--- config.mk ---
export PLATFORM = asap7
export DESIGN_NAME = zyy_game_timer
export DESIGN_NICKNAME = d
export VERILOG_FILES = /design/src/rtl/zyy_timer_pkg.sv /design/src/rtl/zyy_bcd_digit.sv /design/src/rtl/zyy_game_timer.sv
export SDC_FILE = /design/constraint.sdc
export NUM_CORES = 1
export LEC_CHECK = 0
export ABC_CLOCK_PERIOD_IN_PS = 450
export BUFFER_PORTS_ARGS = -buffer_cell BUFx4_ASAP7_75t_R
export CAP_MARGIN = 10
export CORE_MARGIN = 1.2
export CORE_UTILIZATION = 50
export CORNER = BC
export CTS_CLUSTER_DIAMETER = 8
export DETAILED_ROUTE_END_ITERATION = 6
export PLACE_DENSITY_LB_ADDON = 0.2
export SETUP_SLACK_MARGIN = 15.0
export SKIP_CTS_REPAIR_TIMING = 1
export SLEW_MARGIN = 20
export SYNTH_ARGS = -nofsm -noshare
export SYNTH_HDL_FRONTEND = slang
export SYNTH_SLANG_ARGS = --single-unit
--- constraint.sdc ---
# times in ps, capacitances in fF
create_clock -name clk -period 450 [get_ports clk]
set_input_delay 22.5 -clock clk [delete_from_list [all_inputs] [get_ports clk]]
set_output_delay 22.5 -clock clk [all_outputs]
set_load 1 [all_outputs]
--- src/rtl/zyy_timer_pkg.sv ---
// ---------------------------------------------------------------------------
// zyy_timer_pkg
// Shared definitions for the game stopwatch (zyy_game_timer).
//   - state_e          : controller states (idle / running / stopped)
//   - DIG_MAX_9/5      : wrap limits for the BCD digit counters
//   - TICK_HZ_DEFAULT  : counting rate, 100 Hz when ZYY_TIMER_CSEC_EN is
//                        defined (centisecond digits), otherwise 1 Hz
//   - calc_div()       : clock cycles per counting tick
// ---------------------------------------------------------------------------
package zyy_timer_pkg;

    typedef enum logic [1:0] {
        StIdle = 2'd0,
        StRun  = 2'd1,
        StStop = 2'd2
    } state_e;

    localparam logic [3:0] DIG_MAX_9 = 4'd9;
    localparam logic [3:0] DIG_MAX_5 = 4'd5;

`ifdef ZYY_TIMER_CSEC_EN
    localparam int unsigned TICK_HZ_DEFAULT = 100;
`else
    localparam int unsigned TICK_HZ_DEFAULT = 1;
`endif

    // Cycles per tick; the prescaler assumes a result of at least 2.
    function automatic int unsigned calc_div(input int unsigned clk_hz,
                                             input int unsigned tick_hz);
        return clk_hz / tick_hz;
    endfunction

endpackage

--- src/rtl/zyy_bcd_digit.sv ---
// ---------------------------------------------------------------------------
// zyy_bcd_digit
// One BCD digit of the stopwatch chain: counts 0..MAX and wraps to 0.
// Ports:
//   clk    in   system clock
//   rst    in   synchronous reset, active-high
//   clr    in   synchronous clear to 0 (wins over inc)
//   inc    in   advance by one this cycle
//   q      out  current digit value
//   carry  out  inc & (q == MAX): the next digit must advance too
// ---------------------------------------------------------------------------
module zyy_bcd_digit
    import zyy_timer_pkg::*;
#(
    parameter logic [3:0] MAX = DIG_MAX_9
) (
    input  logic       clk,
    input  logic       rst,
    input  logic       clr,
    input  logic       inc,
    output logic [3:0] q,
    output logic       carry
);

    logic [3:0] q_d;
    logic [3:0] q_q;

    always_comb begin
        q_d = q_q;
        if (clr) begin
            q_d = 4'd0;
        end else if (inc) begin
            q_d = (q_q == MAX) ? 4'd0 : q_q + 4'd1;
        end
    end

    always_ff @(posedge clk) begin
        if (rst) begin
            q_q <= 4'd0;
        end else begin
            q_q <= q_d;
        end
    end

    assign q     = q_q;
    assign carry = inc & (q_q == MAX);

endmodule

--- src/rtl/zyy_game_timer.sv ---
// ---------------------------------------------------------------------------
// zyy_game_timer
// Elapsed-game-time stopwatch. Runs from game start until game over and
// presents BCD mm:ss (plus centiseconds when ZYY_TIMER_CSEC_EN is defined)
// to the 7-seg scanner, which only multiplexes digits.
//
// Configuration macro: ZYY_TIMER_CSEC_EN
//   defined   : TICK_HZ defaults to 100, cs_tens/cs_ones count 00-99 and
//               carry into sec_ones; saturation point is 99:59.99
//   undefined : TICK_HZ defaults to 1, cs_* are constant 0, no cs counters
//
// Ports:
//   clk        in   system clock
//   rst        in   synchronous reset, active-high
//   start      in   game-start switch level (asynchronous)
//   over       in   game-over level from the game core (other clock domain)
//   running    out  1 while counting
//   ovf        out  sticky: saturated at the maximum time
//   upd        out  1-clk pulse in the cycle after any digit change/clear
//   min_tens, min_ones, sec_tens, sec_ones, cs_tens, cs_ones  out  BCD digits
// ---------------------------------------------------------------------------
module zyy_game_timer
    import zyy_timer_pkg::*;
#(
    parameter int unsigned CLK_HZ  = 100_000_000,
    parameter int unsigned TICK_HZ = TICK_HZ_DEFAULT
) (
    input  logic       clk,
    input  logic       rst,
    input  logic       start,
    input  logic       over,
    output logic       running,
    output logic       ovf,
    output logic       upd,
    output logic [3:0] min_tens,
    output logic [3:0] min_ones,
    output logic [3:0] sec_tens,
    output logic [3:0] sec_ones,
    output logic [3:0] cs_tens,
    output logic [3:0] cs_ones
);

    localparam int unsigned   DIV        = calc_div(CLK_HZ, TICK_HZ);
    localparam int unsigned   PW         = (DIV > 1) ? $clog2(DIV) : 1;
    localparam logic [PW-1:0] PRESC_LAST = PW'(DIV - 1);

    // Synchronisers; start_q is start_s delayed once for edge detection.
    logic start_meta_d, start_meta_q;
    logic start_s_d, start_s_q;
    logic start_d, start_q;
    logic over_meta_d, over_meta_q;
    logic over_s_d, over_s_q;

    state_e        state_d, state_q;
    logic [PW-1:0] presc_d, presc_q;
    logic          ovf_d, ovf_q;
    logic          upd_d, upd_q;
    logic          running_d, running_q;

    logic start_rise;
    logic tick;
    logic at_max;
    logic digit_clr;
    logic tick_inc;

    // Digit chain carries.
    logic sec_inc;
    logic c_sec_ones;
    logic c_sec_tens;
    logic c_min_ones;
    logic unused_c_min_tens;

    // -----------------------------------------------------------------------
    // Control: synchronisers, prescaler and state machine next-state
    // -----------------------------------------------------------------------
    always_comb begin
        start_meta_d = start;
        start_s_d    = start_meta_q;
        start_d      = start_s_q;
        over_meta_d  = over;
        over_s_d     = over_meta_q;

        start_rise = start_s_q & ~start_q;
        tick       = (state_q == StRun) && (presc_q == PRESC_LAST);

        state_d   = state_q;
        presc_d   = presc_q;
        ovf_d     = ovf_q;
        digit_clr = 1'b0;
        tick_inc  = 1'b0;

        unique case (state_q)
            StIdle: begin
                // A game already over at start does not begin counting.
                if (start_rise && !over_s_q) begin
                    state_d   = StRun;
                    presc_d   = '0;
                    ovf_d     = 1'b0;
                    digit_clr = 1'b1;
                end
            end
            StRun: begin
                presc_d = tick ? '0 : presc_q + 1'b1;
                // Priority: start released > game over > tick.
                if (!start_s_q) begin
                    state_d   = StIdle;
                    digit_clr = 1'b1;
                end else if (over_s_q) begin
                    state_d = StStop;
                end else if (tick) begin
                    if (at_max) begin
                        // Saturate rather than wrap to 00:00.
                        state_d = StStop;
                        ovf_d   = 1'b1;
                    end else begin
                        tick_inc = 1'b1;
                    end
                end
            end
            StStop: begin
                if (!start_s_q) begin
                    state_d   = StIdle;
                    digit_clr = 1'b1;
                end
            end
            default: begin
                state_d   = StIdle;
                digit_clr = 1'b1;
            end
        endcase

        running_d = (state_d == StRun);
        upd_d     = digit_clr | tick_inc;
    end

    always_ff @(posedge clk) begin
        if (rst) begin
            start_meta_q <= 1'b0;
            start_s_q    <= 1'b0;
            start_q      <= 1'b0;
            over_meta_q  <= 1'b0;
            over_s_q     <= 1'b0;
            state_q      <= StIdle;
            presc_q      <= '0;
            ovf_q        <= 1'b0;
            upd_q        <= 1'b0;
            running_q    <= 1'b0;
        end else begin
            start_meta_q <= start_meta_d;
            start_s_q    <= start_s_d;
            start_q      <= start_d;
            over_meta_q  <= over_meta_d;
            over_s_q     <= over_s_d;
            state_q      <= state_d;
            presc_q      <= presc_d;
            ovf_q        <= ovf_d;
            upd_q        <= upd_d;
            running_q    <= running_d;
        end
    end

    assign running = running_q;
    assign ovf     = ovf_q;
    assign upd     = upd_q;

    // -----------------------------------------------------------------------
    // Digit chain: ripple carry, all digits update on the same edge
    // -----------------------------------------------------------------------
`ifdef ZYY_TIMER_CSEC_EN
    logic c_cs_ones;
    logic c_cs_tens;

    zyy_bcd_digit #(.MAX(DIG_MAX_9)) u_cs_ones (
        .clk   (clk),
        .rst   (rst),
        .clr   (digit_clr),
        .inc   (tick_inc),
        .q     (cs_ones),
        .carry (c_cs_ones)
    );

    zyy_bcd_digit #(.MAX(DIG_MAX_9)) u_cs_tens (
        .clk   (clk),
        .rst   (rst),
        .clr   (digit_clr),
        .inc   (c_cs_ones),
        .q     (cs_tens),
        .carry (c_cs_tens)
    );

    assign sec_inc = c_cs_tens;
    assign at_max  = (min_tens == DIG_MAX_9) && (min_ones == DIG_MAX_9) &&
                     (sec_tens == DIG_MAX_5) && (sec_ones == DIG_MAX_9) &&
                     (cs_tens == DIG_MAX_9) && (cs_ones == DIG_MAX_9);
`else
    assign sec_inc = tick_inc;
    assign cs_tens = 4'd0;
    assign cs_ones = 4'd0;
    assign at_max  = (min_tens == DIG_MAX_9) && (min_ones == DIG_MAX_9) &&
                     (sec_tens == DIG_MAX_5) && (sec_ones == DIG_MAX_9);
`endif

    zyy_bcd_digit #(.MAX(DIG_MAX_9)) u_sec_ones (
        .clk   (clk),
        .rst   (rst),
        .clr   (digit_clr),
        .inc   (sec_inc),
        .q     (sec_ones),
        .carry (c_sec_ones)
    );

    zyy_bcd_digit #(.MAX(DIG_MAX_5)) u_sec_tens (
        .clk   (clk),
        .rst   (rst),
        .clr   (digit_clr),
        .inc   (c_sec_ones),
        .q     (sec_tens),
        .carry (c_sec_tens)
    );

    zyy_bcd_digit #(.MAX(DIG_MAX_9)) u_min_ones (
        .clk   (clk),
        .rst   (rst),
        .clr   (digit_clr),
        .inc   (c_sec_tens),
        .q     (min_ones),
        .carry (c_min_ones)
    );

    // Top carry never fires: saturation stops the chain before it would.
    zyy_bcd_digit #(.MAX(DIG_MAX_9)) u_min_tens (
        .clk   (clk),
        .rst   (rst),
        .clr   (digit_clr),
        .inc   (c_min_ones),
        .q     (min_tens),
        .carry (unused_c_min_tens)
    );

endmodule

==> impl_metrics.yaml, run 1 <==
synthesis:
  synth.avg_cell_area_um2: 0.125
  ys_types: 40
  yosysSeqAreaShare_pct: 35.0
  netlist_area_um2: 43.3
  synth_ff_type: "DFFHQNx1"
  yosysWarnings: 1
  async_reset_ff_share_pct: 0
  ys_seq_elements: 52
  syn_inst: 346
critical_path:
  max_stage_delay_ps: 67
  path_cells: "AND4x1 -> AND5x1 -> AND5x2 -> AND4x1 -> XNOR2x2 -> AND2x2"
  cp-startpoint: "presc_q[10]$_SDFFE_PP0P_"
  critPathMostFrequentCell: "AND4x1"
  arrival_ps: 287
  path_class: "flip-flop to flip-flop"
  path_max_fanout: 10
  worst_setup_path_start_kind: "flip-flop"
  reg2reg_from: "presc_q[10]$_SDFFE_PP0P_"
  cp_slowest_cell: "DFFHQNx1"
  setup.worst_path.end_class: "flip-flop"
  cp_data_required_time_ps: 484
global_route:
  grt_pass1_vias: 2806
  grt_usage_pct: 6.99
  grt_max_degree: 18
  overflow: 0
  grt_pass1_wl_um: 1290
cts:
  cts_buffers: 5
  clockRootBuffer: "BUFx2"
  clkSinkCount: 52
  cts_tree: "built"
  htreeDepth: 2
  insertion_delay_ps: 43
  clock_path_buffers: 2
  cts.reportedPaths.clkPinSlew_ps: 34
min_path:
  hp-class: "input pin to flip-flop"
  min_from: "rst"
sta:
  rsz0062_at_grt: "false"
  tightest_slew_ps: 82.5
  timing.setup.tns_ps: 0
  finalHoldViolCount: 0
  skew_ps: 4.55
  setup_viol_count_final: 0
  finalMaxSlewViolations: 0
  final.min_clock_period_ps: 253
  final.setup.worst_slack_ps: 197
  period_share_pct: 56.2
  relSlewSlack_pct: 74.2
  max_freq_mhz: 3960
route:
  via_count: 3046
  drc_errors: 0
  wl_per_cell_um: 1.82
  viasPerCell: 7.08
  drt-total-wl_um: 783
  drt_pre_antenna_iters: 3
  first_iter_violations: 116
  final_antenna_net_count: 0
status:
  status: "finished, final reports clean"
place:
  dp_hpwl_um: 571
  dp.cells: 420
  dp_slack_ps: 200
  numPortBuffers: 22
  gp_congestion: 0.537
layout:
  final_common_cell: "DFFHQNx1"
  fin_cells: 430
  nets: 367
  final_layout_size_suffix_gt1_share_pct: 29.1
  layout_common_cells: "DFFHQNx1 (52), INVx1 (41), AND2x2 (25)"
  diodes: 0
  area_growth_pct: 8.02
floorplan:
  fp.dieArea_um2: 137
  dieHeight_um: 11.7
  io_pins: 31
  die_x_um: 11.7
  rows: 33
  start_util_pct: 52.6
  core_area_um2: 82.3
pwr:
  p_per_area_nw_per_um2: 5830
  ir_worst_vdd_uv: 1520
  leakage_nw: 28.8
run:
  max_cap_violations: 0
[power by group]
| part | switching (W) | internal, W | leakage [nW] |
|---|---|---|---|
| Sequential | 0.00000117 | 0.000174 | 8.56 |
| Clock | 0.0000547 | 0.0000261 | 0.391 |
| Combinational | 0.0000104 | 0.00000569 | 19.9 |
[cells in the mapped netlist (3+ instances only)]
master     n  area share, %
AND2x2    25            5.1
AND3x1    15            3.0
AND4x1    10            2.4
AND5x1     8            2.2
AO21x1    13            2.6
AO32x1     3           0.81
AOI21x1   11            3.0
BUFx2     14            2.4
BUFx3      4           0.81
DFFHQNx1  52             35
INVx1     41            4.1
NAND2x1   11            2.2
NAND3x1    3            1.1
NOR2x1    17            3.4
OA211x2    8            2.2
OA21x2    14            3.3
OAI21x1   13            3.5
OR2x2      8            1.6
OR3x1     19            3.8
OR4x1     19            4.5
OR5x1      7            1.9
XNOR2x2    8            3.0
XOR2x2     3            1.1
[metrics by stage]
step,total power (W),hold slack (ps),utilization (%),instance area [um^2]
after floorplan,0.000198,24.7,-,43.6
after global placement,0.000198,33.0,55.9,46.0
after detailed placement,0.000198,33.1,55.9,46.0
after CTS,0.000272,-6.33,56.6,46.6
after global routing,0.000279,2.29,56.8,46.7
final,0.000272,1.56,56.8,46.7
[state kept, by name, summed over array words and instances, names as in the netlist]
signal        count
u_sec_ones.q      4
upd               1
u_sec_tens.q      4
u_min_ones.q      4
state_q           1
ovf               1
presc_q          27
start_d           1
start_meta_q      1
u_min_tens.q      4
running           1
over_meta_q       1
start_q           1
over_s_q          1
[final timing paths]
| check | end | slack, ps | cells past startpoint |
|---|---|---|---|
| worst min register to register | over_s_q$_SDFF_PP0_ | 35 | 1 |
| worst min-delay path | upd$_SDFF_PP0_ | 2 | 2 |
| worst max register to register | u_sec_tens.q[0]$_SDFFE_PP0P_ | 197 | 6 |
| worst max-delay path | u_sec_tens.q[0]$_SDFFE_PP0P_ | 197 | 6 |
[final cells by class]
class,count,area (um^2)
Fill cell,452,35.5
Multi-Input combinational cell,230,24.4
Sequential cell,52,15.2
Timing Repair Buffer,24,2.39
Tap cell,66,1.92
Inverter,42,1.88
Clock buffer,8,0.627
Tie cell,8,0.350
[kinds of logic (layout without fill, tap and decap cells)]
logic type / after synthesis / in the layout / synth area share (%)
XOR/XNOR: 12 / 12 / 4.48
other: 1 / 8 / 0.101
adder cells (fa/ha/maj): 1 / 1 / 0.303
AND/OR/NAND/NOR: 148 / 148 / 33.4
flip-flops: 52 / 52 / 35.0
AO/OA/AOI/OAI: 69 / 69 / 18.2
buffers and inverters: 63 / 74 / 8.46
[worst max-delay path, delay by kind of cell, from the launching register on]
family / cells / cell delay (ps)
xor gates and xnor gates: 1 / 28
and+or+nand+nor: 5 / 147
DFF: 1 / 67
[routing by layer]
metal | wire length [um] | global-route usage (%) | vias to the layer above
M6 | 0 | 0 | 0
M2 | 329 | 16.5 | 1650
M5 | 15 | 1.33 | 0
M4 | 51 | 1.73 | 20
M3 | 387 | 14.2 | 138
M1 | - | - | 1238
M7 | 0 | 0 | -
Note: power is estimated with default switching activity, not from simulation.
==> run 2: changes to the inputs <==
- ABC_CLOCK_PERIOD_IN_PS: 450 -> 210
- clock period: 450 -> 210 ps (I/O delays scaled with it)
==> run 2 against run 1 <==
  * The flow now finishes with violations (negative setup slack)
  * Die area stayed put
  * Sequential power is 110% higher
  * Worst hold slack better by 8.4 ps
  * Clock power is 130% higher
  * Power is 120% higher
  * Via count is 17% higher
  * Design area is 22% higher
  * Fmax is 12% higher
  * Routed wire length is 14% higher
  * Flip-flop and latch count stayed put
  * Global-route usage is 0.90 points higher
  * Critical endpoint is now presc_q[23]$_SDFFE_PP0P_
==> impl_metrics.yaml, run 2 (synthesized netlist as in run 1, its figures left out) <==
floorplan:
  rows: 33
  start_util_pct: 52.6
  dieHeight_um: 11.7
  io_pins: 31
  die_x_um: 11.7
  core_area_um2: 82.3
  fp.dieArea_um2: 137
status:
  violations: "negative setup slack"
  status: "finished, violations left"
route:
  viasPerCell: 6.63
  wl_per_cell_um: 1.67
  drc_errors: 0
  via_count: 3560
  m3WireLength_um: 455
  m2_length_um: 351
  top_layer: "M5"
  drt-total-wl_um: 896
  final_antenna_net_count: 0
  wl_m4_um: 73
  drt_pre_antenna_iters: 4
  first_iter_violations: 68
global_route:
  grt_pass1_wl_um: 1440
  overflow: 0
  grt_usage_pct: 7.89
  grt_max_degree: 19
  grt_pass1_vias: 3196
cts:
  clkSinkCount: 52
  insertion_delay_ps: 46
  clockRootBuffer: "BUFx2"
  cts.reportedPaths.clkPinSlew_ps: 41
  cts_tree: "built"
  clock_path_buffers: 2
  htreeDepth: 2
  cts_buffers: 5
sta:
  final.min_clock_period_ps: 226
  period_share_pct: 108
  final.setup.worst_slack_ps: -16.2
  whs_ps: 9.93
  rsz0062_at_grt: "true"
  finalHoldViolCount: 0
  relSlewSlack_pct: 81.5
  finalMaxSlewViolations: 0
  max_freq_mhz: 4420
  tightest_slew_ps: 59.3
  skew_ps: 6.18
  setup_viol_count_final: 20
layout:
  diodes: 0
  nets: 474
  final_common_cell: "BUFx3"
  final_layout_size_suffix_gt1_share_pct: 48.6
  utilization_pct: 69.3
  register_area_um2: 15.2
  fill_cells: 408
  top_register: "presc_q"
  largest_reg_flops: 27
  multiInputGateArea_um2: 24.9
  layout_common_cells: "BUFx3 (98), DFFHQNx1 (47), INVx1 (37)"
  area_growth_pct: 31.7
critical_path:
  cp_data_required_time_ps: 247
  path_max_fanout: 6
  setup.worst_path.end_class: "flip-flop"
  worst_setup_path_start_kind: "flip-flop"
  path_class: "flip-flop to flip-flop"
  arrival_ps: 263
min_path:
  hp-class: "input pin to flip-flop"
pwr:
  p_sw_w: 0.000169
  p_int_w: 0.000441
  p_per_area_nw_per_um2: 10700
  power.total_w: 0.000610
  leakage_nw: 44.2
  power_frac_comb_pct: 7.3
  ir_worst_vdd_uv: 4100
  clkPwrFrac_pct: 31.2
  p_sw_share_pct: 27.8
  power.share.sequential_pct: 61.5
place:
  dp_slack_ps: -16.3
  gp_congestion: 0.561
  dp_hpwl_um: 697
  numPortBuffers: 22
run:
  max_cap_violations: 0
[run 2: path summary, 6_finish.rpt]
path / startpoint / to / slack, ps / cells after the start
setup / recovery: presc_q[3]$_SDFFE_PP0P_ / presc_q[23]$_SDFFE_PP0P_ / -16 / 7
hold / removal: rst / upd$_SDFF_PP0_ / 10 / 4
setup reg to reg: presc_q[3]$_SDFFE_PP0P_ / presc_q[23]$_SDFFE_PP0P_ / -16 / 7
hold reg to reg: start_meta_q$_SDFF_PP0_ / start_d$_SDFF_PP0_ / 36 / 1
[run 2: final cells by class]
cell class	count	area share, %
Sequential cell	52	26.7
Multi-Input combinational cell	230	43.7
Inverter	42	3.40
Timing Repair Buffer	131	20.9
Tap cell	66	3.38
Clock inverter	3	0.589
Clock buffer	5	0.640
Tie cell	8	0.614
[run 2: per-layer routing]
| metal | global-route usage [%] | vias up |
|---|---|---|
| M3 | 16.6 | 183 |
| M5 | 1.36 | 0 |
| M4 | 2.19 | 21 |
| M6 | 0 | 0 |
| M1 | - | 1451 |
| M7 | 0 | - |
| M2 | 17.9 | 1905 |
[run 2: worst max-delay path: stages, from the launching register on]
cell and delay [ps]:
DFFHQNx1 46, BUFx6f 16, OR5x1 35, OR3x1 27, OR2x2 24, OR4x1 29, XOR2x2 25, AND2x2 14
[run 2: power groups by stage]
stage | Clock [W] | Sequential, W | Combinational, W
floorplan | 0 | 0.000390 | 0.0000338
global placement | 0 | 0.000389 | 0.0000400
detailed placement | 0 | 0.000389 | 0.0000402
CTS | 0.000191 | 0.000375 | 0.0000403
global route | 0.000199 | 0.000376 | 0.0000463
finish | 0.000190 | 0.000375 | 0.0000443
[run 2: stage by stage]
stage                     std cells  TNS, ps  cell area (um^2)
after detailed placement        507     -140              53.9
after global routing            537     -288              57.0
final                           537     -158              57.0
after floorplan                 353     -185              43.8
after global placement          507     -111              53.9
after CTS                       515     -200              54.6
==> run 3: changes to the inputs <==
- ABC_CLOCK_PERIOD_IN_PS: 210 -> 190
- clock period: 210 -> 190 ps (I/O delays scaled with it)
==> run 3 against run 2 <==
  * The flow still finishes with violations (negative setup slack)
  * Design area grew 5.1%
  * Critical path depth is the same
  * Clock skew shrank 0.67 ps
  * Cell count grew 3.9%
  * Die area is the same
  * Via count grew 3.7%
  * Utilization grew 3.5 points
  * Worst setup slack lost 21 ps
  * Global-route usage grew 0.24 points
  * Combinational power grew 25%
  * Highest routed layer unchanged
==> impl_metrics.yaml, run 3 (synthesized netlist as in run 1, its figures left out) <==
cts:
  clkSinkCount: 52
  clockRootBuffer: "BUFx2"
  htreeDepth: 2
  cts.reportedPaths.clkPinSlew_ps: 41
  clock_path_buffers: 2
  insertion_delay_ps: 46
  cts_buffers: 5
  cts_tree: "built"
route:
  first_iter_violations: 46
  viasPerCell: 6.61
  via_count: 3691
  top_layer: "M5"
  drt-total-wl_um: 959
  m3WireLength_um: 510
  drt_pre_antenna_iters: 4
  wl_per_cell_um: 1.72
  m2_length_um: 341
  wl_m4_um: 90
  drc_errors: 0
  final_antenna_net_count: 0
layout:
  largest_reg_flops: 27
  utilization_pct: 72.8
  diodes: 0
  layout_common_cells: "BUFx3 (115), DFFHQNx1 (47), INVx1 (36)"
  nets: 495
  stdcell_area_um2: 59.9
  final_common_cell: "BUFx3"
  area_growth_pct: 38.4
  final_layout_size_suffix_gt1_share_pct: 51.2
  top_register: "presc_q"
place:
  numPortBuffers: 22
  dp_hpwl_um: 713
  postPlaceCellArea_um2: 55.7
  dp_slack_ps: -34.9
  gp_congestion: 0.545
critical_path:
  worst_setup_path_start_kind: "flip-flop"
  path_cells: "OR5x1 -> NOR2x2 -> AND5x2 -> AND4x1 -> BUFx6f -> AND4x1 -> OA21x2"
  critPathMostFrequentCell: "AND4x1"
  cp_data_required_time_ps: 226
  cp_slowest_cell: "DFFHQNx1"
  max_stage_delay_ps: 47
  path_class: "flip-flop to flip-flop"
  setup.worst_path.end_class: "flip-flop"
  cp_num_buf_inv: 1
  path_max_fanout: 7
  arrival_ps: 263
  critPathTopFamily: "simple AND/OR/NAND/NOR gates"
floorplan:
  rows: 33
  die_x_um: 11.7
  io_pins: 31
  start_util_pct: 52.6
  core_area_um2: 82.3
  dieHeight_um: 11.7
  fp.dieArea_um2: 137
global_route:
  grt_pass1_vias: 3443
  grt_usage_pct: 8.13
  grt_max_degree: 19
  grt_pass1_wl_um: 1490
  overflow: 0
min_path:
  hp-class: "input pin to flip-flop"
sta:
  skew_ps: 5.51
  period_share_pct: 119
  timing.setup.tns_ps: -816
  finalHoldViolCount: 0
  setup_viol_count_final: 39
  final.setup.worst_slack_ps: -36.7
  max_freq_mhz: 4410
  finalMaxSlewViolations: 0
  rsz0062_at_grt: "true"
  tightest_slew_ps: 50.1
  relSlewSlack_pct: 84.3
  final.min_clock_period_ps: 227
pwr:
  ir_worst_vdd_uv: 7910
  p_per_area_nw_per_um2: 12400
  leakage_nw: 47.8
status:
  status: "finished, violations left"
  violations: "negative setup slack"
run:
  max_cap_violations: 0
[run 3: changes by cell type in the layout (fill, tap and decap cells not counted), sizes merged]
cell	before	now
INV	45	43
CKINVDC	0	1
BUF	136	158
[run 3: layer usage]
metal | track usage, % | up-vias
M2 | 17.4 | 1961
M7 | 0 | -
M3 | 18.4 | 211
M5 | 1.18 | 0
M4 | 1.99 | 26
M6 | 0 | 0
M1 | - | 1493
[run 3: report_power, final]
part           internal (W)  total (W)  switching, W  leakage, nW
sequential         0.000413   0.000415    0.00000161         8.79
combinational     0.0000256  0.0000554     0.0000298         38.1
clock              0.000119   0.000275      0.000156        0.866
total              0.000557   0.000745      0.000188         47.8
[run 3: area by class of cell]
| type | instances | area, um^2 |
|---|---|---|
| tap | 66 | 1.92 |
| sequential | 52 | 15.2 |
| multi-input combinational | 230 | 25.2 |
| inverter | 42 | 1.95 |
| fill | 446 | 22.4 |
| timing repair buffer | 152 | 14.0 |
| clock inverter | 2 | 0.437 |
| tie | 8 | 0.350 |
| clock buffer | 6 | 0.802 |
[run 3: final timing paths]
check                          start                      endpoint  slack (ps)  depth (start not counted)
max reg2reg  presc_q[7]$_SDFFE_PP0P_  u_sec_tens.q[2]$_SDFFE_PP0P_         -37                          7
max          presc_q[7]$_SDFFE_PP0P_  u_sec_tens.q[2]$_SDFFE_PP0P_         -37                          7
min reg2reg   over_meta_q$_SDFF_PP0_           over_s_q$_SDFF_PP0_          36                          1
min                              rst      presc_q[18]$_SDFFE_PP0P_           3                          4
[run 3: metrics by stage]
step	power [W]	std cells	hold WS [ps]
2_1_floorplan	0.000469	353	11.7
3_3_place_gp	0.000479	527	29.0
3_5_place_dp	0.000479	527	29.2
4_1_cts	0.000738	535	-23.7
5_1_grt	0.000758	558	2.14
6_report	0.000745	558	3.46
[run 3: worst register-to-register path, stage delays in order (launching register included)]
cell	delay (ps)
DFFHQNx1	47
OR5x1	45
NOR2x2	15
AND5x2	32
AND4x1	25
BUFx6f	15
AND4x1	23
OA21x2	15
